Note: the PDK is modified. The flow below ran on ASAP7 with modified .lib files, in which the cells' delays, pin capacitances and power were randomly rescaled. The results are therefore not those of the original ASAP7. The other PDK files (.lef, .gds, wire RC) are unchanged.

==> config.mk <==
export PLATFORM = asap7
export DESIGN_NAME = axi4_lite_arbiter
export DESIGN_NICKNAME = d
export VERILOG_FILES = /design/src/rtl/axi4_lite_Defs.sv /design/src/rtl/rr_arbiter.sv /design/src/rtl/axi4_lite_arbiter.sv
export SDC_FILE = /design/constraint.sdc
export NUM_CORES = 1
export LEC_CHECK = 0
export ABC_AREA = 0
export ABC_CLOCK_PERIOD_IN_PS = 544
export BUFFER_PORTS_ARGS = -buffer_cell BUFx4_ASAP7_75t_R
export CAP_MARGIN = 0
export CELL_PAD_IN_SITES_DETAIL_PLACEMENT = 0
export CELL_PAD_IN_SITES_GLOBAL_PLACEMENT = 1
export CORE_ASPECT_RATIO = 1.2
export CORE_MARGIN = 1.2
export CORE_UTILIZATION = 19
export CORNER = TC
export CTS_CLUSTER_SIZE = 14
export DETAILED_ROUTE_END_ITERATION = 10
export GPL_ROUTABILITY_DRIVEN = 0
export PLACE_DENSITY = 0.85
export SLEW_MARGIN = 20
export SYNTH_ARGS = -nofsm -noshare
export SYNTH_HDL_FRONTEND = slang
export SYNTH_SLANG_ARGS = --single-unit
export TC_NLDM_LIB_FILES = /design/modified/asap7sc7p5t_AO_RVT_TT_nldm_211120.lib /design/modified/asap7sc7p5t_INVBUF_RVT_TT_nldm_220122.lib /design/modified/asap7sc7p5t_OA_RVT_TT_nldm_211120.lib /design/modified/asap7sc7p5t_SIMPLE_RVT_TT_nldm_211120.lib /design/modified/asap7sc7p5t_SEQ_RVT_TT_nldm_220123.lib
export TNS_END_PERCENT = 50
==> constraint.sdc <==
# times in ps, capacitances in fF
create_clock -name ACLK -period 544 [get_ports ACLK]
set_clock_uncertainty 15 [all_clocks]
set_input_delay 54.4 -clock ACLK [delete_from_list [all_inputs] [get_ports ACLK]]
set_output_delay 54.4 -clock ACLK [all_outputs]
set_load 5 [all_outputs]
==> src/rtl/axi4_lite_Defs.sv <==
// rtl/axi4_lite_Defs.sv - shared AXI4-Lite widths, response codes and arbiter FSM state types
package axi4_lite_Defs;

    localparam int Addr_Width = 32;
    localparam int Data_Width = 32;
    localparam int Strb_Width = Data_Width / 8;

    localparam logic [1:0] OKAY   = 2'b00;
    localparam logic [1:0] SLVERR = 2'b10;

    typedef enum logic [1:0] {W_IDLE, W_ADDR, W_RESP} wr_state_t;
    typedef enum logic [1:0] {R_IDLE, R_ADDR, R_DATA} rd_state_t;

endpackage

==> src/rtl/rr_arbiter.sv <==
// rtl/rr_arbiter.sv - combinational round-robin pick: first requester at or after ptr
module rr_arbiter #(
    parameter int NUM_MASTERS = 2,
    parameter int IDX_W       = $clog2(NUM_MASTERS)
) (
    input  logic [NUM_MASTERS-1:0] req,
    input  logic [IDX_W-1:0]       ptr,
    output logic [NUM_MASTERS-1:0] grant,
    output logic [IDX_W-1:0]       idx
);

    always_comb begin
        logic found;
        int   cand;
        grant = '0;
        idx   = '0;
        found = 1'b0;
        cand  = 0;
        for (int i = 0; i < NUM_MASTERS; i++) begin
            cand = int'(ptr) + i;
            if (cand >= NUM_MASTERS) begin
                cand = cand - NUM_MASTERS;
            end
            if (!found && req[cand]) begin
                found       = 1'b1;
                grant[cand] = 1'b1;
                idx         = IDX_W'(cand);
            end
        end
    end

endmodule

==> src/rtl/axi4_lite_arbiter.sv <==
// rtl/axi4_lite_arbiter.sv - shares one AXI4-Lite slave among NUM_MASTERS masters
// with independent round-robin read and write arbitration, one outstanding transaction per path.
module axi4_lite_arbiter
    import axi4_lite_Defs::*;
#(
    parameter  int NUM_MASTERS = 2,
    localparam int IDX_W       = $clog2(NUM_MASTERS)
) (
    input  logic                              ACLK,
    input  logic                              ARESETN,
    input  logic [NUM_MASTERS*Addr_Width-1:0] M_AWADDR,
    input  logic [NUM_MASTERS-1:0]            M_AWVALID,
    output logic [NUM_MASTERS-1:0]            M_AWREADY,
    input  logic [NUM_MASTERS*Data_Width-1:0] M_WDATA,
    input  logic [NUM_MASTERS*Strb_Width-1:0] M_WSTRB,
    input  logic [NUM_MASTERS-1:0]            M_WVALID,
    output logic [NUM_MASTERS-1:0]            M_WREADY,
    output logic [1:0]                        M_BRESP,
    output logic [NUM_MASTERS-1:0]            M_BVALID,
    input  logic [NUM_MASTERS-1:0]            M_BREADY,
    input  logic [NUM_MASTERS*Addr_Width-1:0] M_ARADDR,
    input  logic [NUM_MASTERS-1:0]            M_ARVALID,
    output logic [NUM_MASTERS-1:0]            M_ARREADY,
    output logic [Data_Width-1:0]             M_RDATA,
    output logic [1:0]                        M_RRESP,
    output logic [NUM_MASTERS-1:0]            M_RVALID,
    input  logic [NUM_MASTERS-1:0]            M_RREADY,
    output logic [Addr_Width-1:0]             S_AWADDR,
    output logic                              S_AWVALID,
    input  logic                              S_AWREADY,
    output logic [Data_Width-1:0]             S_WDATA,
    output logic [Strb_Width-1:0]             S_WSTRB,
    output logic                              S_WVALID,
    input  logic                              S_WREADY,
    input  logic [1:0]                        S_BRESP,
    input  logic                              S_BVALID,
    output logic                              S_BREADY,
    output logic [Addr_Width-1:0]             S_ARADDR,
    output logic                              S_ARVALID,
    input  logic                              S_ARREADY,
    input  logic [Data_Width-1:0]             S_RDATA,
    input  logic [1:0]                        S_RRESP,
    input  logic                              S_RVALID,
    output logic                              S_RREADY,
    output logic [NUM_MASTERS-1:0]            wr_grant,
    output logic [NUM_MASTERS-1:0]            rd_grant
);

    function automatic logic [IDX_W-1:0] ptr_after(input logic [IDX_W-1:0] g);
        return (int'(g) == NUM_MASTERS - 1) ? '0 : g + 1'b1;
    endfunction

    wr_state_t              wr_state, wr_state_nxt;
    logic [NUM_MASTERS-1:0] wr_grant_nxt, wr_arb_grant;
    logic [IDX_W-1:0]       wr_idx, wr_idx_nxt, wr_ptr, wr_ptr_nxt, wr_arb_idx;
    logic                   aw_done, aw_done_nxt, w_done, w_done_nxt;

    rd_state_t              rd_state, rd_state_nxt;
    logic [NUM_MASTERS-1:0] rd_grant_nxt, rd_arb_grant;
    logic [IDX_W-1:0]       rd_idx, rd_idx_nxt, rd_ptr, rd_ptr_nxt, rd_arb_idx;

    logic aw_hs, w_hs, b_hs, ar_hs, r_hs;

    rr_arbiter #(.NUM_MASTERS(NUM_MASTERS), .IDX_W(IDX_W)) u_wr_arb (
        .req   (M_AWVALID),
        .ptr   (wr_ptr),
        .grant (wr_arb_grant),
        .idx   (wr_arb_idx)
    );

    rr_arbiter #(.NUM_MASTERS(NUM_MASTERS), .IDX_W(IDX_W)) u_rd_arb (
        .req   (M_ARVALID),
        .ptr   (rd_ptr),
        .grant (rd_arb_grant),
        .idx   (rd_arb_idx)
    );

    // Payloads follow the registered owner; only VALID/READY need gating.
    assign S_AWADDR = M_AWADDR[wr_idx*Addr_Width +: Addr_Width];
    assign S_WDATA  = M_WDATA[wr_idx*Data_Width +: Data_Width];
    assign S_WSTRB  = M_WSTRB[wr_idx*Strb_Width +: Strb_Width];
    assign S_ARADDR = M_ARADDR[rd_idx*Addr_Width +: Addr_Width];
    assign M_BRESP  = S_BRESP;
    assign M_RDATA  = S_RDATA;
    assign M_RRESP  = S_RRESP;

    assign aw_hs = S_AWVALID & S_AWREADY;
    assign w_hs  = S_WVALID & S_WREADY;
    assign b_hs  = S_BVALID & S_BREADY;
    assign ar_hs = S_ARVALID & S_ARREADY;
    assign r_hs  = S_RVALID & S_RREADY;

    always_ff @(posedge ACLK or negedge ARESETN) begin
        if (!ARESETN) begin
            wr_state <= W_IDLE;
            wr_grant <= '0;
            wr_idx   <= '0;
            wr_ptr   <= '0;
            aw_done  <= 1'b0;
            w_done   <= 1'b0;
            rd_state <= R_IDLE;
            rd_grant <= '0;
            rd_idx   <= '0;
            rd_ptr   <= '0;
        end else begin
            wr_state <= wr_state_nxt;
            wr_grant <= wr_grant_nxt;
            wr_idx   <= wr_idx_nxt;
            wr_ptr   <= wr_ptr_nxt;
            aw_done  <= aw_done_nxt;
            w_done   <= w_done_nxt;
            rd_state <= rd_state_nxt;
            rd_grant <= rd_grant_nxt;
            rd_idx   <= rd_idx_nxt;
            rd_ptr   <= rd_ptr_nxt;
        end
    end

    always_comb begin
        wr_state_nxt = wr_state;
        wr_grant_nxt = wr_grant;
        wr_idx_nxt   = wr_idx;
        wr_ptr_nxt   = wr_ptr;
        aw_done_nxt  = aw_done;
        w_done_nxt   = w_done;
        case (wr_state)
            W_IDLE: begin
                if (|M_AWVALID) begin
                    wr_grant_nxt = wr_arb_grant;
                    wr_idx_nxt   = wr_arb_idx;
                    wr_state_nxt = W_ADDR;
                end
            end
            W_ADDR: begin
                if (aw_hs) aw_done_nxt = 1'b1;
                if (w_hs)  w_done_nxt  = 1'b1;
                if ((aw_done | aw_hs) && (w_done | w_hs)) begin
                    wr_state_nxt = W_RESP;
                end
            end
            W_RESP: begin
                if (b_hs) begin
                    wr_ptr_nxt   = ptr_after(wr_idx);
                    wr_grant_nxt = '0;
                    aw_done_nxt  = 1'b0;
                    w_done_nxt   = 1'b0;
                    wr_state_nxt = W_IDLE;
                end
            end
            default: wr_state_nxt = W_IDLE;
        endcase
    end

    // Done flags are registered, so S_*VALID never depends on S_*READY in the same cycle.
    always_comb begin
        S_AWVALID = 1'b0;
        S_WVALID  = 1'b0;
        S_BREADY  = 1'b0;
        M_AWREADY = '0;
        M_WREADY  = '0;
        M_BVALID  = '0;
        if (wr_state == W_ADDR) begin
            S_AWVALID         = M_AWVALID[wr_idx] & ~aw_done;
            S_WVALID          = M_WVALID[wr_idx] & ~w_done;
            M_AWREADY[wr_idx] = S_AWREADY & ~aw_done;
            M_WREADY[wr_idx]  = S_WREADY & ~w_done;
        end
        if (wr_state == W_RESP) begin
            M_BVALID[wr_idx] = S_BVALID;
            S_BREADY         = M_BREADY[wr_idx];
        end
    end

    always_comb begin
        rd_state_nxt = rd_state;
        rd_grant_nxt = rd_grant;
        rd_idx_nxt   = rd_idx;
        rd_ptr_nxt   = rd_ptr;
        case (rd_state)
            R_IDLE: begin
                if (|M_ARVALID) begin
                    rd_grant_nxt = rd_arb_grant;
                    rd_idx_nxt   = rd_arb_idx;
                    rd_state_nxt = R_ADDR;
                end
            end
            R_ADDR: begin
                if (ar_hs) rd_state_nxt = R_DATA;
            end
            R_DATA: begin
                if (r_hs) begin
                    rd_ptr_nxt   = ptr_after(rd_idx);
                    rd_grant_nxt = '0;
                    rd_state_nxt = R_IDLE;
                end
            end
            default: rd_state_nxt = R_IDLE;
        endcase
    end

    always_comb begin
        S_ARVALID = 1'b0;
        S_RREADY  = 1'b0;
        M_ARREADY = '0;
        M_RVALID  = '0;
        if (rd_state == R_ADDR) begin
            S_ARVALID         = M_ARVALID[rd_idx];
            M_ARREADY[rd_idx] = S_ARREADY;
        end
        if (rd_state == R_DATA) begin
            M_RVALID[rd_idx] = S_RVALID;
            S_RREADY         = M_RREADY[rd_idx];
        end
    end

endmodule

==> asap7_excerpts/config.mk <==
# From asap7/config.mk (excerpt)
# The design's config.mk overrides what is set with ?=.
export DONT_USE_CELLS          = *x1p*_ASAP7* *xp*_ASAP7*
export DONT_USE_CELLS          += SDF* ICG*
export IO_PLACER_H             ?= M4
export IO_PLACER_V             ?= M5
export MIN_ROUTING_LAYER       ?= M2
export MIN_CLK_ROUTING_LAYER   ?= M4
export MAX_ROUTING_LAYER       ?= M7
==> asap7_excerpts/tech.lef <==
# From asap7/lef/asap7_tech_1x_201209.lef (excerpt)
LAYER M1
  TYPE ROUTING ;
  DIRECTION VERTICAL ;
  PITCH 0.036 ;
  WIDTH 0.018 ;
END M1
LAYER M2
  TYPE ROUTING ;
  DIRECTION HORIZONTAL ;
  WIDTH 0.018 ;
  PITCH 0.045 0.036 ;
END M2
LAYER M3
  TYPE ROUTING ;
  DIRECTION VERTICAL ;
  PITCH 0.036 ;
  WIDTH 0.018 ;
END M3
LAYER M4
  TYPE ROUTING ;
  DIRECTION HORIZONTAL ;
  PITCH 0.048 ;
  WIDTH 0.024 ;
END M4
LAYER M5
  TYPE ROUTING ;
  DIRECTION VERTICAL ;
  PITCH 0.048 ;
  WIDTH 0.024 ;
END M5
LAYER M6
  TYPE ROUTING ;
  DIRECTION HORIZONTAL ;
  PITCH 0.064 ;
  WIDTH 0.032 ;
END M6
LAYER M7
  TYPE ROUTING ;
  DIRECTION VERTICAL ;
  PITCH 0.064 ;
  WIDTH 0.032 ;
  TYPE ROUTING ;
  DIRECTION VERTICAL ;
END M7
# From asap7/lef/asap7sc7p5t_28_R_1x_220121a.lef (excerpt)
SITE asap7sc7p5t
  CLASS CORE ;
  SIZE 0.054 BY 0.270 ;
END asap7sc7p5t
==> asap7_excerpts/setRC.tcl <==
# From asap7/setRC.tcl (excerpt)
# Resistance in kohm and capacitance in fF, per um of wire. Final timing uses extracted values instead.
set_layer_rc -layer M2 -resistance 4.62311E-02 -capacitance 1.84542E-01
set_layer_rc -layer M3 -resistance 3.63251E-02 -capacitance 1.53955E-01
set_layer_rc -layer M4 -resistance 2.03083E-02 -capacitance 1.89434E-01
set_layer_rc -layer M5 -resistance 1.93005E-02 -capacitance 1.71593E-01
set_layer_rc -layer M6 -resistance 1.18619E-02 -capacitance 1.76146E-01
set_layer_rc -layer M7 -resistance 1.25311E-02 -capacitance 1.47030E-01
set_wire_rc -signal -resistance 3.23151E-02 -capacitance 1.73323E-01
set_wire_rc -clock -resistance 5.13971E-02 -capacitance 1.44549E-01
==> asap7_excerpts/modified/cells.lib <==
/* modified .lib (not the original values) */
/* Excerpt of the modified library that the flow read. Cells: for some kinds of gate, the type with
   the most instances after synthesis (run 1). Some cells of the worst setup path after synthesis
   (run 1) are included. Delay tables are given for some arcs of that path, cut to the rows and
   columns near its slews and loads. Where several tables fit an arc's edges, the slowest sets its
   delay; tables that set no delay on this path are left out. Further tables are examples, with
   their first few index points only. Units and nominal conditions, the same in each file, are given
   once. Everything else is left out. */
/* /design/modified/asap7sc7p5t_AO_RVT_TT_nldm_211120.lib (modified) */
library (asap7sc7p5t_AO_RVT_TT_nldm_211120) {
  delay_model : table_lookup;
  capacitive_load_unit (1,ff);
  leakage_power_unit : "1pW";
  time_unit : "1ps";
  voltage_unit : "1V";
  input_threshold_pct_fall : 50;
  input_threshold_pct_rise : 50;
  nom_voltage : 0.7;
  output_threshold_pct_fall : 50;
  output_threshold_pct_rise : 50;
  slew_lower_threshold_pct_fall : 10;
  slew_lower_threshold_pct_rise : 10;
  slew_upper_threshold_pct_fall : 90;
  slew_upper_threshold_pct_rise : 90;
  lu_table_template (delay_template_7x7_x1) {
    variable_1 : input_net_transition;
    variable_2 : total_output_net_capacitance;
  }
  power_lut_template (power_template_7x7_x1) {
    variable_1 : input_transition_time;
    variable_2 : total_output_net_capacitance;
  }
  cell (AO21x1_ASAP7_75t_R) {
    area : 0.08748;
    leakage_power () {
      value : 93.4264;
    }
    pin (Y) {
      direction : output;
      function : "(A1 * A2) + (B)";
      timing () {
        related_pin : "A2";
        timing_sense : positive_unate;
        timing_type : combinational;
        cell_fall (delay_template_7x7_x1) {
          index_1 ("20, 40");
          index_2 ("0.72, 1.44");
          values ( \
            "40.3758, 45.5862", \
            "48.9177, 54.3518" \
          );
        }
      }
      internal_power () {
        related_pin : "B";
        when : "(!A1 * !A2)";
        rise_power (power_template_7x7_x1) {
          index_1 ("5, 10");
          index_2 ("0.72, 1.44, 2.88");
          values ( \
            "0.0727718, 0.0756907, 0.0780804", \
            "0.0697766, 0.0725306, 0.0750082" \
          );
        }
      }
    }
    pin (A1) {
      direction : input;
      capacitance : 0.45038;
    }
    pin (A2) {
      direction : input;
      capacitance : 0.461716;
    }
    pin (B) {
      direction : input;
      capacitance : 0.462297;
    }
  }
}
/* /design/modified/asap7sc7p5t_INVBUF_RVT_TT_nldm_220122.lib (modified) */
library (asap7sc7p5t_INVBUF_RVT_TT_nldm_211120) {
  lu_table_template (delay_template_7x7_x1) {
    variable_1 : input_net_transition;
    variable_2 : total_output_net_capacitance;
  }
  cell (BUFx2_ASAP7_75t_R) {
    area : 0.0729;
    leakage_power () {
      value : 121.419;
    }
    pin (Y) {
      direction : output;
      function : "A";
    }
    pin (A) {
      direction : input;
      capacitance : 0.507565;
    }
  }
  cell (BUFx6f_ASAP7_75t_R) {
    area : 0.1458;
    pin (Y) {
      direction : output;
      function : "A";
      timing () {
        related_pin : "A";
        timing_sense : positive_unate;
        timing_type : combinational;
        cell_fall (delay_template_7x7_x1) {
          index_1 ("40, 80");
          index_2 ("2.88, 5.76");
          values ( \
            "30.8193, 33.4506", \
            "40.2037, 43.068" \
          );
        }
      }
    }
    pin (A) {
      direction : input;
      capacitance : 1.14273;
    }
  }
  cell (INVx1_ASAP7_75t_R) {
    area : 0.04374;
    leakage_power () {
      value : 27.1142;
    }
    pin (Y) {
      direction : output;
      function : "!A";
      timing () {
        related_pin : "A";
        timing_sense : negative_unate;
        timing_type : combinational;
        cell_rise (delay_template_7x7_x1) {
          index_1 ("5, 10, 20");
          index_2 ("0.72, 1.44, 2.88");
          values ( \
            "7.11436, 10.1365, 16.0428", \
            "8.96034, 11.9644, 17.8323", \
            "11.941, 15.7267, 21.7995" \
          );
        }
      }
    }
    pin (A) {
      direction : input;
      capacitance : 0.638526;
    }
  }
}
/* /design/modified/asap7sc7p5t_OA_RVT_TT_nldm_211120.lib (modified) */
library (asap7sc7p5t_OA_RVT_TT_nldm_211120) {
  lu_table_template (delay_template_7x7_x1) {
    variable_1 : input_net_transition;
    variable_2 : total_output_net_capacitance;
  }
  cell (OA21x2_ASAP7_75t_R) {
    area : 0.10206;
    leakage_power () {
      value : 126.254;
    }
    pin (Y) {
      direction : output;
      function : "(A1 * B) + (A2 * B)";
    }
    pin (A1) {
      direction : input;
      capacitance : 0.587965;
    }
    pin (A2) {
      direction : input;
      capacitance : 0.619984;
    }
    pin (B) {
      direction : input;
      capacitance : 0.607013;
    }
  }
  cell (OAI22x1_ASAP7_75t_R) {
    area : 0.1458;
    pin (Y) {
      direction : output;
      function : "(!A1 * !A2) + (!B1 * !B2)";
      timing () {
        related_pin : "A2";
        timing_sense : negative_unate;
        timing_type : combinational;
        when : "(!A1 * B1 * !B2)";
        cell_rise (delay_template_7x7_x1) {
          index_1 ("10, 20");
          index_2 ("0.72, 1.44, 2.88");
          values ( \
            "14.7053, 18.5183, 25.8812", \
            "18.5018, 22.474, 29.8004" \
          );
        }
      }
    }
    pin (A1) {
      direction : input;
      capacitance : 1.13449;
    }
    pin (A2) {
      direction : input;
      capacitance : 1.28069;
    }
    pin (B1) {
      direction : input;
      capacitance : 1.03747;
    }
    pin (B2) {
      direction : input;
      capacitance : 1.1891;
    }
  }
}
/* /design/modified/asap7sc7p5t_SIMPLE_RVT_TT_nldm_211120.lib (modified) */
library (asap7sc7p5t_SIMPLE_RVT_TT_nldm_211120) {
  lu_table_template (delay_template_7x7_x1) {
    variable_1 : input_net_transition;
    variable_2 : total_output_net_capacitance;
  }
  power_lut_template (power_template_7x7_x1) {
    variable_1 : input_transition_time;
    variable_2 : total_output_net_capacitance;
  }
  cell (AND2x2_ASAP7_75t_R) {
    area : 0.08748;
    leakage_power () {
      value : 118.331;
    }
    pin (Y) {
      direction : output;
      function : "(A * B)";
      internal_power () {
        related_pin : "B";
        rise_power (power_template_7x7_x1) {
          index_1 ("5, 10");
          index_2 ("1.44, 2.88");
          values ( \
            "0.150583, 0.157401", \
            "0.147675, 0.154417" \
          );
        }
      }
    }
    pin (A) {
      direction : input;
      capacitance : 0.410827;
    }
    pin (B) {
      direction : input;
      capacitance : 0.447374;
    }
  }
  cell (AND2x4_ASAP7_75t_R) {
    area : 0.1458;
    pin (Y) {
      direction : output;
      function : "(A * B)";
      timing () {
        related_pin : "A";
        timing_sense : positive_unate;
        timing_type : combinational;
        cell_fall (delay_template_7x7_x1) {
          index_1 ("10, 20, 40");
          index_2 ("2.88, 5.76");
          values ( \
            "33.0304, 37.8788", \
            "38.8566, 43.7322", \
            "49.3696, 54.2416" \
          );
        }
      }
    }
    pin (A) {
      direction : input;
      capacitance : 0.869397;
    }
    pin (B) {
      direction : input;
      capacitance : 0.838454;
    }
  }
  cell (NAND2x1_ASAP7_75t_R) {
    area : 0.08748;
    leakage_power () {
      value : 54.7413;
    }
    pin (Y) {
      direction : output;
      function : "(!A) + (!B)";
      timing () {
        related_pin : "A";
        timing_sense : negative_unate;
        timing_type : combinational;
        cell_rise (delay_template_7x7_x1) {
          index_1 ("5, 10");
          index_2 ("0.72, 1.44, 2.88");
          values ( \
            "11.5186, 14.8088, 21.2263", \
            "13.4227, 16.8209, 23.217" \
          );
        }
      }
    }
    pin (A) {
      direction : input;
      capacitance : 0.762441;
    }
    pin (B) {
      direction : input;
      capacitance : 0.762555;
    }
  }
  cell (NOR2x1_ASAP7_75t_R) {
    area : 0.08748;
    leakage_power () {
      value : 46.7758;
    }
    pin (Y) {
      direction : output;
      function : "(!A * !B)";
      timing () {
        related_pin : "A";
        timing_sense : negative_unate;
        timing_type : combinational;
        cell_rise (delay_template_7x7_x1) {
          index_1 ("5, 10, 20");
          index_2 ("0.72, 1.44, 2.88");
          values ( \
            "16.903, 22.0127, 32.079", \
            "19.6414, 24.7915, 34.9101", \
            "23.9892, 29.7199, 39.8928" \
          );
        }
      }
    }
    pin (A) {
      direction : input;
      capacitance : 1.09148;
    }
    pin (B) {
      direction : input;
      capacitance : 1.10873;
    }
  }
  cell (OR3x1_ASAP7_75t_R) {
    area : 0.08748;
    leakage_power () {
      value : 48.4054;
    }
    pin (Y) {
      direction : output;
      function : "(A) + (B) + (C)";
      timing () {
        related_pin : "A";
        timing_sense : positive_unate;
        timing_type : combinational;
        cell_rise (delay_template_7x7_x1) {
          index_1 ("5, 10, 20");
          index_2 ("0.72, 1.44");
          values ( \
            "14.3691, 17.6742", \
            "16.1788, 19.4777", \
            "19.2838, 22.5907" \
          );
        }
      }
    }
    pin (A) {
      direction : input;
      capacitance : 0.66249;
    }
    pin (B) {
      direction : input;
      capacitance : 0.619429;
    }
    pin (C) {
      direction : input;
      capacitance : 0.61975;
    }
  }
  cell (TIEHIx1_ASAP7_75t_R) {
    area : 0.04374;
    leakage_power () {
      value : 0.491026;
    }
    pin (H) {
      direction : output;
      function : "1";
    }
  }
}
/* /design/modified/asap7sc7p5t_SEQ_RVT_TT_nldm_220123.lib (modified) */
library (asap7sc7p5t_SEQ_RVT_TT_nldm_220123) {
  lu_table_template (delay_template_7x7) {
    variable_1 : input_net_transition;
    variable_2 : total_output_net_capacitance;
  }
  power_lut_template (passive_power_template_7x1) {
    variable_1 : input_transition_time;
  }
  cell (DFFASRHQNx1_ASAP7_75t_R) {
    area : 0.37908;
    leakage_power () {
      value : 216.416;
    }
    pin (QN) {
      direction : output;
      function : "IQN";
      timing () {
        related_pin : "CLK";
        timing_sense : non_unate;
        timing_type : rising_edge;
        cell_fall (delay_template_7x7) {
          index_1 ("5, 10");
          index_2 ("0.72, 1.44, 2.88, 5.76");
          values ( \
            "104.633, 116.266, 134.432, 161.291", \
            "108.056, 119.716, 137.891, 164.749" \
          );
        }
      }
    }
    pin (CLK) {
      direction : input;
      capacitance : 0.361061;
      internal_power () {
        when : "(!D * !RESETN * !SETN * !QN)";
        rise_power (passive_power_template_7x1) {
          index_1 ("5, 10");
          values ( \
            "0.138847, 0.137336" \
          );
        }
      }
    }
    pin (D) {
      direction : input;
      capacitance : 0.43811;
    }
    pin (RESETN) {
      direction : input;
      capacitance : 0.577036;
    }
    pin (SETN) {
      direction : input;
      capacitance : 0.841971;
    }
    ff (IQN,IQNN) {
      clear : "!SETN";
      clocked_on : "CLK";
      next_state : "!D";
      preset : "!RESETN";
    }
  }
}
The following results are with the modified .lib, not the original.
==> Use of the excerpt's cells after synthesis (run 1) <==
{ "synth_cell_usage": {"columns": ["cell", "count", "total_area_um2"], "rows": [
  ["AO21x1", 111, 9.710],
  ["AND2x2", 110, 9.623],
  ["BUFx2", 57, 4.155],
  ["DFFASRHQNx1", 14, 5.307],
  ["INVx1", 13, 0.569],
  ["NAND2x1", 6, 0.525],
  ["OA21x2", 5, 0.510],
  ["AND2x4", 3, 0.437],
  ["OR3x1", 3, 0.262],
  ["BUFx6f", 2, 0.292],
  ["OAI22x1", 2, 0.292],
  ["NOR2x1", 2, 0.175],
  ["TIEHIx1", 1, 0.044],
  ["other types (11)", 29, 2.945],
  ["all cells", 358, 34.846]
]} }

==> Cell delays on the worst setup path before layout (run 1) <==
No wires, ideal clock.
{ "synth_path_start": {"kind": "flip-flop to flip-flop", "launch_clock_arrival_ps": 0.0} }
{ "synth_path_arcs": {"columns": ["cell", "pins", "edges", "input_slew_ps", "fanout", "load_cap_fF", "arc_delay_ps"], "rows": [
  ["DFFASRHQNx1", "CLK to QN", "rise to fall", 0.0, 4, 2.58, 127.2],
  ["BUFx6f", "A to Y", "fall to fall", 72.0, 10, 5.20, 40.6],
  ["AND2x4", "A to Y", "fall to fall", 14.8, 1, 0.46, 31.8],
  ["AO21x2", "B to Y", "fall to fall", 9.3, 3, 1.67, 46.7],
  ["AO21x1", "A2 to Y", "fall to fall", 21.1, 1, 0.46, 38.9],
  ["AND3x2", "B to Y", "fall to fall", 16.8, 2, 2.29, 36.1],
  ["OAI22x1", "A2 to Y", "fall to rise", 18.5, 1, 0.44, 16.4]
]} }
{ "synth_capture": {"t_arrival_ps": 337.7, "t_required_ps": 478.0, "path_slack_ps": 140.4} }

The following results are with the modified .lib, not the original.
==> results of run 1 <==
## cell usage in the layout, fill, tap and decap left out, types with 3 or more instances in the layout
master and n:
BUFx3 5, AND3x1 9, BUFx2 3, INVx2 3, AND4x1 4, BUFx4 339, AO21x1 111, TIEHIx1 14
OR3x1 3, DFFASRHQNx1 14, INVx1 12, AND2x4 3, AND2x2 110, NAND2x1 6, OA21x2 5
## area by class of cell
class                   instances  share of cell area
repair buffers                345               0.506
multi-input cells             267               0.349
flip-flops and latches         14              0.0765
well taps                     108              0.0454
inverters                      15              0.0101
tie cells                      14             0.00883
clock buffers                   3             0.00441
## kinds of logic after synthesis
| kind of cell | share of synthesized area |
|---|---|
| DFF | 0.152 |
| buffers and inverters | 0.152 |
| and+or+nand+nor | 0.370 |
| other | 0.00126 |
| AOI/OAI and AO/OA | 0.324 |
## report_power, final
part           total (W)  internal (W)  leakage (nW)  switching, W
Clock          0.0000127    0.00000525         0.319    0.00000743
Sequential     0.0000398     0.0000276          1.87     0.0000122
Combinational   0.000544      0.000210          56.0      0.000334
Total           0.000596      0.000243          58.2      0.000353
## critical path, stage by stage (launching register included)
cell and delay, ps:
DFFASRHQNx1 117, BUFx6f 40, INVx2 27, BUFx4 60
AO21x1 78, BUFx4 41
## per-stage QoR
step / area (µm²) / utilization / hold WS, ps
2_1_floorplan: 35.4 / - / -2.93
3_3_place_gp: 68.8 / 0.383 / 21.5
3_5_place_dp: 68.8 / 0.383 / 21.8
4_1_cts: 69.3 / 0.386 / 14.5
5_1_grt: 69.4 / 0.386 / 14.9
6_report: 69.4 / 0.386 / 14.8
## sequential cells by signal (all words and copies together) (netlist names)
register	flops
rd_grant	2
rd_state	2
wr_grant	2
wr_state	2
aw_done	1
rd_idx	1
rd_ptr	1
w_done	1
wr_idx	1
wr_ptr	1
## routing by layer
layer / GRT usage / wire, µm
M2: 0.132 / 484
M7: 0 / 0
M5: 0.0850 / 346
M6: 0.00303 / 5
M4: 0.0540 / 245
M3: 0.118 / 603
## path summary, 6_finish.rpt
check / end / cells past startpoint
max: S_WDATA[2] / 5
min: w_done / 4
max reg2reg: wr_state[1] / 6
min reg2reg: rd_grant[0] / 1
max in group asynchronous: wr_grant[1] / 4
min in group ACLK: rd_state[1] / 2
## what timing repair did
item | 4_1_cts | 5_1_grt
gates resized for setup | 0 | 1
hold buffers | 3 | 0
endpoints found under the hold margin | 14 | 0
setup endpoints to repair | 0 | 14
==> flow_summary.yaml, run 1 <==
sta:
  max_slew_margin: 0.524
  fin_crit_ps: 525
  tns_ps: 0
  setup_viol: 0
  clock.fmax_mhz: 1900
  tightest_slew_ps: 152
  timing.final.crit_share: 0.965
  fin_ws_ps: 18.8
  rsz0062_at_grt: "false"
  hold_violations: 0
  drv_slew: 0
floorplanning:
  initial_core_util: 0.194
  die_w_um: 14.8
  rows: 54
  ios: 408
  die_area_um2: 254
  fp.dieH_um: 17.2
  fp.coreArea_um2: 180
placed_design:
  numPlacedInstances: 760
  place.detailed.hpwl_mm: 1.51
  post-place-ws_ps: 91.6
  portBuffers: 335
critical_path:
  crit_fanout: 66
  cp-start-kind: "flop"
  cp_data_required_time_ps: 475
  path_class: "flop to output pin"
  cp.arrival_ps: 456
  cp-startpoint: "wr_idx"
  rr_startpoint: "wr_idx"
  rrSetupSlack_ps: 126
  crit_path_end_kind: "output pin"
pwr:
  ir_drop_mv: 1.54
  power_w: 0.000596
  p_leak_nw: 58.2
  p_per_area_nw_per_um2: 8600
clock_network:
  cts_buffers: 3
  clkLatencyLatePin_ps: 54
  clockRootBuffer: "BUFx4"
  clock_sinks: 14
  cts_max_path_buffers: 2
  clk_pin_slew_worst_paths_ps: 17
  postCtsSetupBuffers: 0
  cts_max_level: 1
  cts_tree: "done"
detailed_routing:
  drtAntennaViolNets: 0
  drc: 0
  wl_mm: 1.69
  dr.pass1.iters: 4
  vias: 4455
  first_iter_violations: 78
  viasPerCell: 5.82
  post_drt_wl_per_cell_um: 2.20
final_layout:
  nFillCells: 967
  drive_gt1_frac: 0.723
  nets: 913
  final_cells: 766
  final-seq-area_um2: 5.31
  multiInputGateArea_um2: 24.2
  area_growth_pct: 99.0
  insertedDiodeCount: 0
hold_path:
  hp-class: "input pin to asynchronous set/reset pin"
global_route:
  gr-usage-all-layers: 0.0770
  grt_max_degree: 67
  grt_pass1_wl_mm: 2.47
  grt_pass1_vias: 4545
  grt_overflow: 0
synth:
  synth_area_um2: 34.8
  synthFlopType: "DFFASRHQNx1"
  syn_inst: 358
  yosysSeqAreaShare: 0.152
  synth.most_common_cell: "AO21x1"
  yosys_register_bits: 14
  syn_area_per_cell_um2: 0.0973
  ys_top_cells_by_area: "AO21x1 (28%), AND2x2 (28%), DFFASRHQNx1 (15%)"
  yosysWarnings: 1
  synth_common_cells: "AO21x1 (111), AND2x2 (110), BUFx2 (57)"
  yosysTopAreaCellShare: 0.279
  synthArstFlopShare: 1.00
  synth_top_area_cell: "AO21x1"
  synth_cell_types: 24
outcome:
  status: "finished, final reports clean"
flow_run:
  drv_cap: 0
Power figures use the tool's default switching activity.
==> run 2, diff against run 1 <==
--- a/config.mk
+++ b/config.mk
@@ -7,18 +7,17 @@
 export LEC_CHECK = 0
 export ABC_AREA = 0
 export ABC_CLOCK_PERIOD_IN_PS = 544
-export BUFFER_PORTS_ARGS = -buffer_cell BUFx4_ASAP7_75t_R
 export CAP_MARGIN = 0
 export CELL_PAD_IN_SITES_DETAIL_PLACEMENT = 0
 export CELL_PAD_IN_SITES_GLOBAL_PLACEMENT = 1
-export CORE_ASPECT_RATIO = 1.2
-export CORE_MARGIN = 1.2
-export CORE_UTILIZATION = 19
+export CORE_AREA = 1.2 1.2 13 13.2
 export CORNER = TC
 export CTS_CLUSTER_SIZE = 14
 export DETAILED_ROUTE_END_ITERATION = 10
+export DIE_AREA = 0 0 14.2 14.4
+export DONT_BUFFER_PORTS = 1
 export GPL_ROUTABILITY_DRIVEN = 0
-export PLACE_DENSITY = 0.85
+export PLACE_DENSITY = 0.63
 export SLEW_MARGIN = 20
 export SYNTH_ARGS = -nofsm -noshare
 export SYNTH_HDL_FRONTEND = slang
The following results are with the modified .lib, not the original.
==> flow_summary.yaml, run 2 (synthesis results as in run 1) <==
clock_network:
  cts_max_level: 1
  cts_tree: "done"
  clockRootBuffer: "BUFx4"
  cts_buffers: 3
  clkLatencyLatePin_ps: 55
  clock_sinks: 14
  cts_max_path_buffers: 2
  clk_pin_slew_worst_paths_ps: 19
floorplanning:
  fp.dieH_um: 14.4
  die_w_um: 14.2
  fp.coreArea_um2: 136
  initial_core_util: 0.256
  rows: 43
  die_area_um2: 204
  ios: 408
outcome:
  status: "finished, final reports clean"
final_layout:
  layout_commonest_cell: "AO21x1"
  multiInputGateArea_um2: 24.2
  final-seq-area_um2: 5.31
  final_util: 0.258
  area_growth_pct: 0.712
  insertedDiodeCount: 0
  drive_gt1_frac: 0.445
  nFillCells: 622
  nets: 584
  layout_common_cells: "AO21x1 (111), AND2x2 (110), DFFASRHQNx1 (14), TIEHIx1 (14), INVx1 (13)"
critical_path:
  crit_path_end_kind: "output pin"
  crit_family: "buffers and inverters"
  cp-startpoint: "wr_idx"
  ff2ff_path_depth: 6
  path_class: "flop to output pin"
  critPathBufInv: 4
  cp_data_required_time_ps: 475
  worstPathCellList: "BUFx6f > INVx2 > BUFx4f > AO21x1 > BUFx3"
  cp-start-kind: "flop"
  rr_startpoint: "wr_idx"
  cp.arrival_ps: 457
  r2r-end: "wr_state[1]"
  crit_fanout: 76
  cpMaxStageDelayCell: "DFFASRHQNx1"
  slowest_delay_ps: 120
  rrSetupSlack_ps: 96
global_route:
  grt_pass1_vias: 3214
  grt_max_degree: 77
  grt_overflow: 0
  grt_pass1_wl_mm: 1.87
  gr-usage-all-layers: 0.0729
pwr:
  switching_share: 0.678
  p_per_area_nw_per_um2: 13600
  ir_drop_mv: 2.79
  p_sw_w: 0.000325
  seq_power_share: 0.081
  p_leak_nw: 22.1
  pwr-share-clk: 0.029
  power_w: 0.000479
  combPwrFrac: 0.890
  p_int_w: 0.000154
hold_path:
  hold_start: "M_ARVALID[1]"
  min_to: "rd_grant[1]"
  hp-class: "input pin to flop"
  min_path_cells: 3
sta:
  fin_ws_ps: 17.4
  rsz0062_at_grt: "false"
  clock.fmax_mhz: 1900
  fin_crit_ps: 527
  tns_ps: 0
  drv_slew: 0
  tightest_slew_ps: 157
  setup_viol: 0
  max_slew_margin: 0.510
  hold_violations: 0
  timing.final.crit_share: 0.968
placed_design:
  portBuffers: 0
  place.detailed.hpwl_mm: 1.21
  post-place-ws_ps: 83.8
detailed_routing:
  drtAntennaViolNets: 0
  routed-wl-m3_um: 434
  wl_mm: 1.38
  wl_m2_um: 366
  route.m4.wl_um: 288
  first_iter_violations: 47
  vias: 3322
  drc: 0
  post_drt_wl_per_cell_um: 3.31
  dr.pass1.iters: 2
  viasPerCell: 7.99
flow_run:
  drv_cap: 0
## run 2: cell types whose count changed in the layout (fill, tap and decap cells not counted)
cell and change:
BUFx2 +5, BUFx4f +1, INVx1 +1, BUFx4 -336, BUFx6f +1
## run 2: layout make-up
cell class	count	share of cell area
Multi-Input combinational cell	267	0.689
Inverter	15	0.0199
Clock inverter	1	0.00125
Clock buffer	3	0.00872
Tap cell	86	0.0715
Timing Repair Buffer	16	0.0407
Sequential cell	14	0.151
Tie cell	14	0.0174
## run 2: per-layer routing
| layer | vias up | global-route usage | part of all wire |
|---|---|---|---|
| M7 | - | 0 | 0 |
| M6 | 0 | 0.00407 | 0.0051 |
| M5 | 20 | 0.0824 | 0.20 |
| M4 | 281 | 0.0691 | 0.21 |
| M3 | 460 | 0.100 | 0.32 |
| M2 | 1480 | 0.121 | 0.27 |
| M1 | 1081 | - | - |
## run 2: power groups by stage
stage	registers, W	clock network, W	logic, W
after floorplan	0.0000384	0	0.000410
after global placement	0.0000392	0	0.000424
after detailed placement	0.0000393	0	0.000426
after CTS	0.0000390	0.0000144	0.000428
after global routing	0.0000399	0.0000155	0.000443
final	0.0000387	0.0000138	0.000426
## run 2: per-stage QoR
step                area (µm²)  cells  hold WS, ps
detailed placement        34.1    404        -3.07
global route              35.1    416         1.38
finish                    35.1    416         2.20
floorplan                 35.4    371        -2.93
global placement          34.1    404        -3.09
CTS                       35.0    415         1.05
## run 2: worst min-delay path, cell delays in order
cell	delay [ps]
INVx1	4
AO21x1	28
OAI22x1	15
## run 2: repair_timing
| action | CTS | global route |
|---|---|---|
| endpoints found under the setup margin | 0 | 29 |
| resized for setup | 0 | 2 |
| hold buffers | 7 | 1 |
| setup buffers | 0 | 0 |
| endpoints found under the hold margin | 18 | 1 |
## run 2: how the worst max path moves through the flow
stage / end / slack, ps / cells past startpoint
2_1_floorplan: wr_grant[1] / 140 / 6
3_3_place_gp: S_WSTRB[1] / 95 / 5
3_5_place_dp: S_WSTRB[1] / 84 / 5
4_1_cts: S_WSTRB[1] / 16 / 5
5_1_grt: S_WSTRB[1] / 6 / 5
6_report: S_WSTRB[1] / 17 / 5
==> run 3, diff against run 2 <==
--- a/config.mk
+++ b/config.mk
@@ -10,14 +10,14 @@
 export CAP_MARGIN = 0
 export CELL_PAD_IN_SITES_DETAIL_PLACEMENT = 0
 export CELL_PAD_IN_SITES_GLOBAL_PLACEMENT = 1
-export CORE_AREA = 1.2 1.2 13 13.2
+export CORE_AREA = 1 1 13.1 13.3
 export CORNER = TC
 export CTS_CLUSTER_SIZE = 14
 export DETAILED_ROUTE_END_ITERATION = 10
-export DIE_AREA = 0 0 14.2 14.4
+export DIE_AREA = 0 0 14.1 14.3
 export DONT_BUFFER_PORTS = 1
 export GPL_ROUTABILITY_DRIVEN = 0
-export PLACE_DENSITY = 0.63
+export PLACE_DENSITY = 0.61
 export SLEW_MARGIN = 20
 export SYNTH_ARGS = -nofsm -noshare
 export SYNTH_HDL_FRONTEND = slang
The following results are with the modified .lib, not the original.
==> flow_summary.yaml, run 3 (synthesis results as in run 1) <==
outcome:
  status: "finished, final reports clean"
critical_path:
  rr_startpoint: "rd_idx"
  rrSetupSlack_ps: 95
  worstPathCellList: "BUFx6f > INVx2 > BUFx3 > AO21x1"
  slowest_delay_ps: 118
  crit_path_end_kind: "output pin"
  r2r-end: "rd_state[0]"
  cp-start-kind: "flop"
  crit_fanout: 76
  ff2ff_path_depth: 6
  cp.arrival_ps: 461
  cpMaxStageDelayCell: "DFFASRHQNx1"
  path_class: "flop to output pin"
  cp_data_required_time_ps: 475
clock_network:
  cts_max_level: 1
  cts_tree: "done"
  clk_pin_slew_worst_paths_ps: 19
  cts_buffers: 3
  clkLatencyLatePin_ps: 54
  cts_max_path_buffers: 2
  cts_resized: 0
  clockRootBuffer: "BUFx4"
  clock_sinks: 14
floorplanning:
  fp.dieH_um: 14.3
  fp.coreArea_um2: 146
  ios: 408
  initial_core_util: 0.238
  die_w_um: 14.1
  rows: 45
  die_area_um2: 202
global_route:
  grt_pass1_vias: 3188
  grt_overflow: 0
  gr-usage-all-layers: 0.0703
  grt_pass1_wl_mm: 1.78
  grt_max_degree: 77
final_layout:
  multiInputGateArea_um2: 24.2
  layout_commonest_cell: "AO21x1"
  area_growth_pct: 1.93
  layout_common_cells: "AO21x1 (111), AND2x2 (110), DFFASRHQNx1 (14), TIEHIx1 (14), INVx1 (13)"
  fin_area_um2: 35.5
  final-seq-area_um2: 5.31
  nets: 588
  final_cells: 424
  nFillCells: 650
  insertedDiodeCount: 0
  drive_gt1_frac: 0.452
sta:
  tightest_slew_ps: 188
  setup_viol: 0
  clock.fmax_mhz: 1890
  timing.final.crit_share: 0.974
  fin_crit_ps: 530
  tns_ps: 0
  hold_violations: 0
  drv_slew: 0
  max_slew_margin: 0.413
  worst_hold_slack_ps: 4.80
  rsz0062_at_grt: "false"
placed_design:
  placed_area_um2: 34.5
  portBuffers: 0
  numPlacedInstances: 411
  place.detailed.hpwl_mm: 1.14
pwr:
  p_leak_nw: 22.4
  ir_drop_mv: 1.87
  p_per_area_nw_per_um2: 13600
hold_path:
  min_to: "rd_grant[1]"
  min_path_cells: 3
  hold_start: "M_ARVALID[1]"
  hp-class: "input pin to flop"
detailed_routing:
  dr.pass1.iters: 4
  viasPerCell: 7.61
  drc: 0
  first_iter_violations: 49
  wl_mm: 1.30
  post_drt_wl_per_cell_um: 3.05
  vias: 3226
  drtAntennaViolNets: 0
flow_run:
  drv_cap: 0
[run 3: changes by cell type in the layout (fill, tap and decap cells not counted), sizes merged]
cell / delta
BUF: +4
[run 3: area by class of cell]
class                           count  area share
Timing Repair Buffer               20      0.0489
Inverter                           15      0.0197
Clock buffer                        3     0.00862
Tie cell                           14      0.0172
Clock inverter                      1     0.00123
Multi-Input combinational cell    267       0.681
Tap cell                           90      0.0739
Sequential cell                    14       0.149
[run 3: critical path, delay by kind of cell, from the launching register on]
| kind | cells | cell delay, ps |
|---|---|---|
| DFF | 1 | 118 |
| AOI/OAI and AO/OA | 1 | 114 |
| buffers and inverters | 3 | 133 |
[run 3: report_power, final]
group          leakage, nW  switching [W]  internal (W)
logic                 20.2       0.000304      0.000122
clock network        0.332     0.00000850    0.00000552
registers             1.87      0.0000140     0.0000276
total                 22.4       0.000326      0.000156
[run 3: worst max-delay path by stage]
stage,cells after the start,end,start
finish,4,S_WDATA[22],wr_idx
global route,4,S_WDATA[26],wr_idx
CTS,4,M_WREADY[1],wr_idx
detailed placement,6,rd_state[0],rd_idx
global placement,6,rd_state[0],rd_idx
floorplan,6,wr_grant[1],wr_idx
[run 3: timing repair]
action,in CTS,in global routing
setup buffers,0,0
hold endpoints to repair,19,0
hold buffers,9,0
[run 3: per-stage QoR]
| stage | setup WS, ps | power [W] | utilization |
|---|---|---|---|
| after detailed placement | 82.8 | 0.000469 | 0.236 |
| after global routing | 3.81 | 0.000502 | 0.243 |
| after floorplan | 140 | 0.000449 | - |
| after global placement | 95.6 | 0.000465 | 0.236 |
| final | 13.9 | 0.000482 | 0.243 |
| after CTS | 21.2 | 0.000486 | 0.243 |
[run 3: routing by layer]
layer  wire (µm)  vias up  track usage
M1             -     1089            -
M2           317     1414        0.108
M3           421      431       0.0991
M4           327      272       0.0829
M5           222       20       0.0679
M6             6        0      0.00456
M7             0        -            0
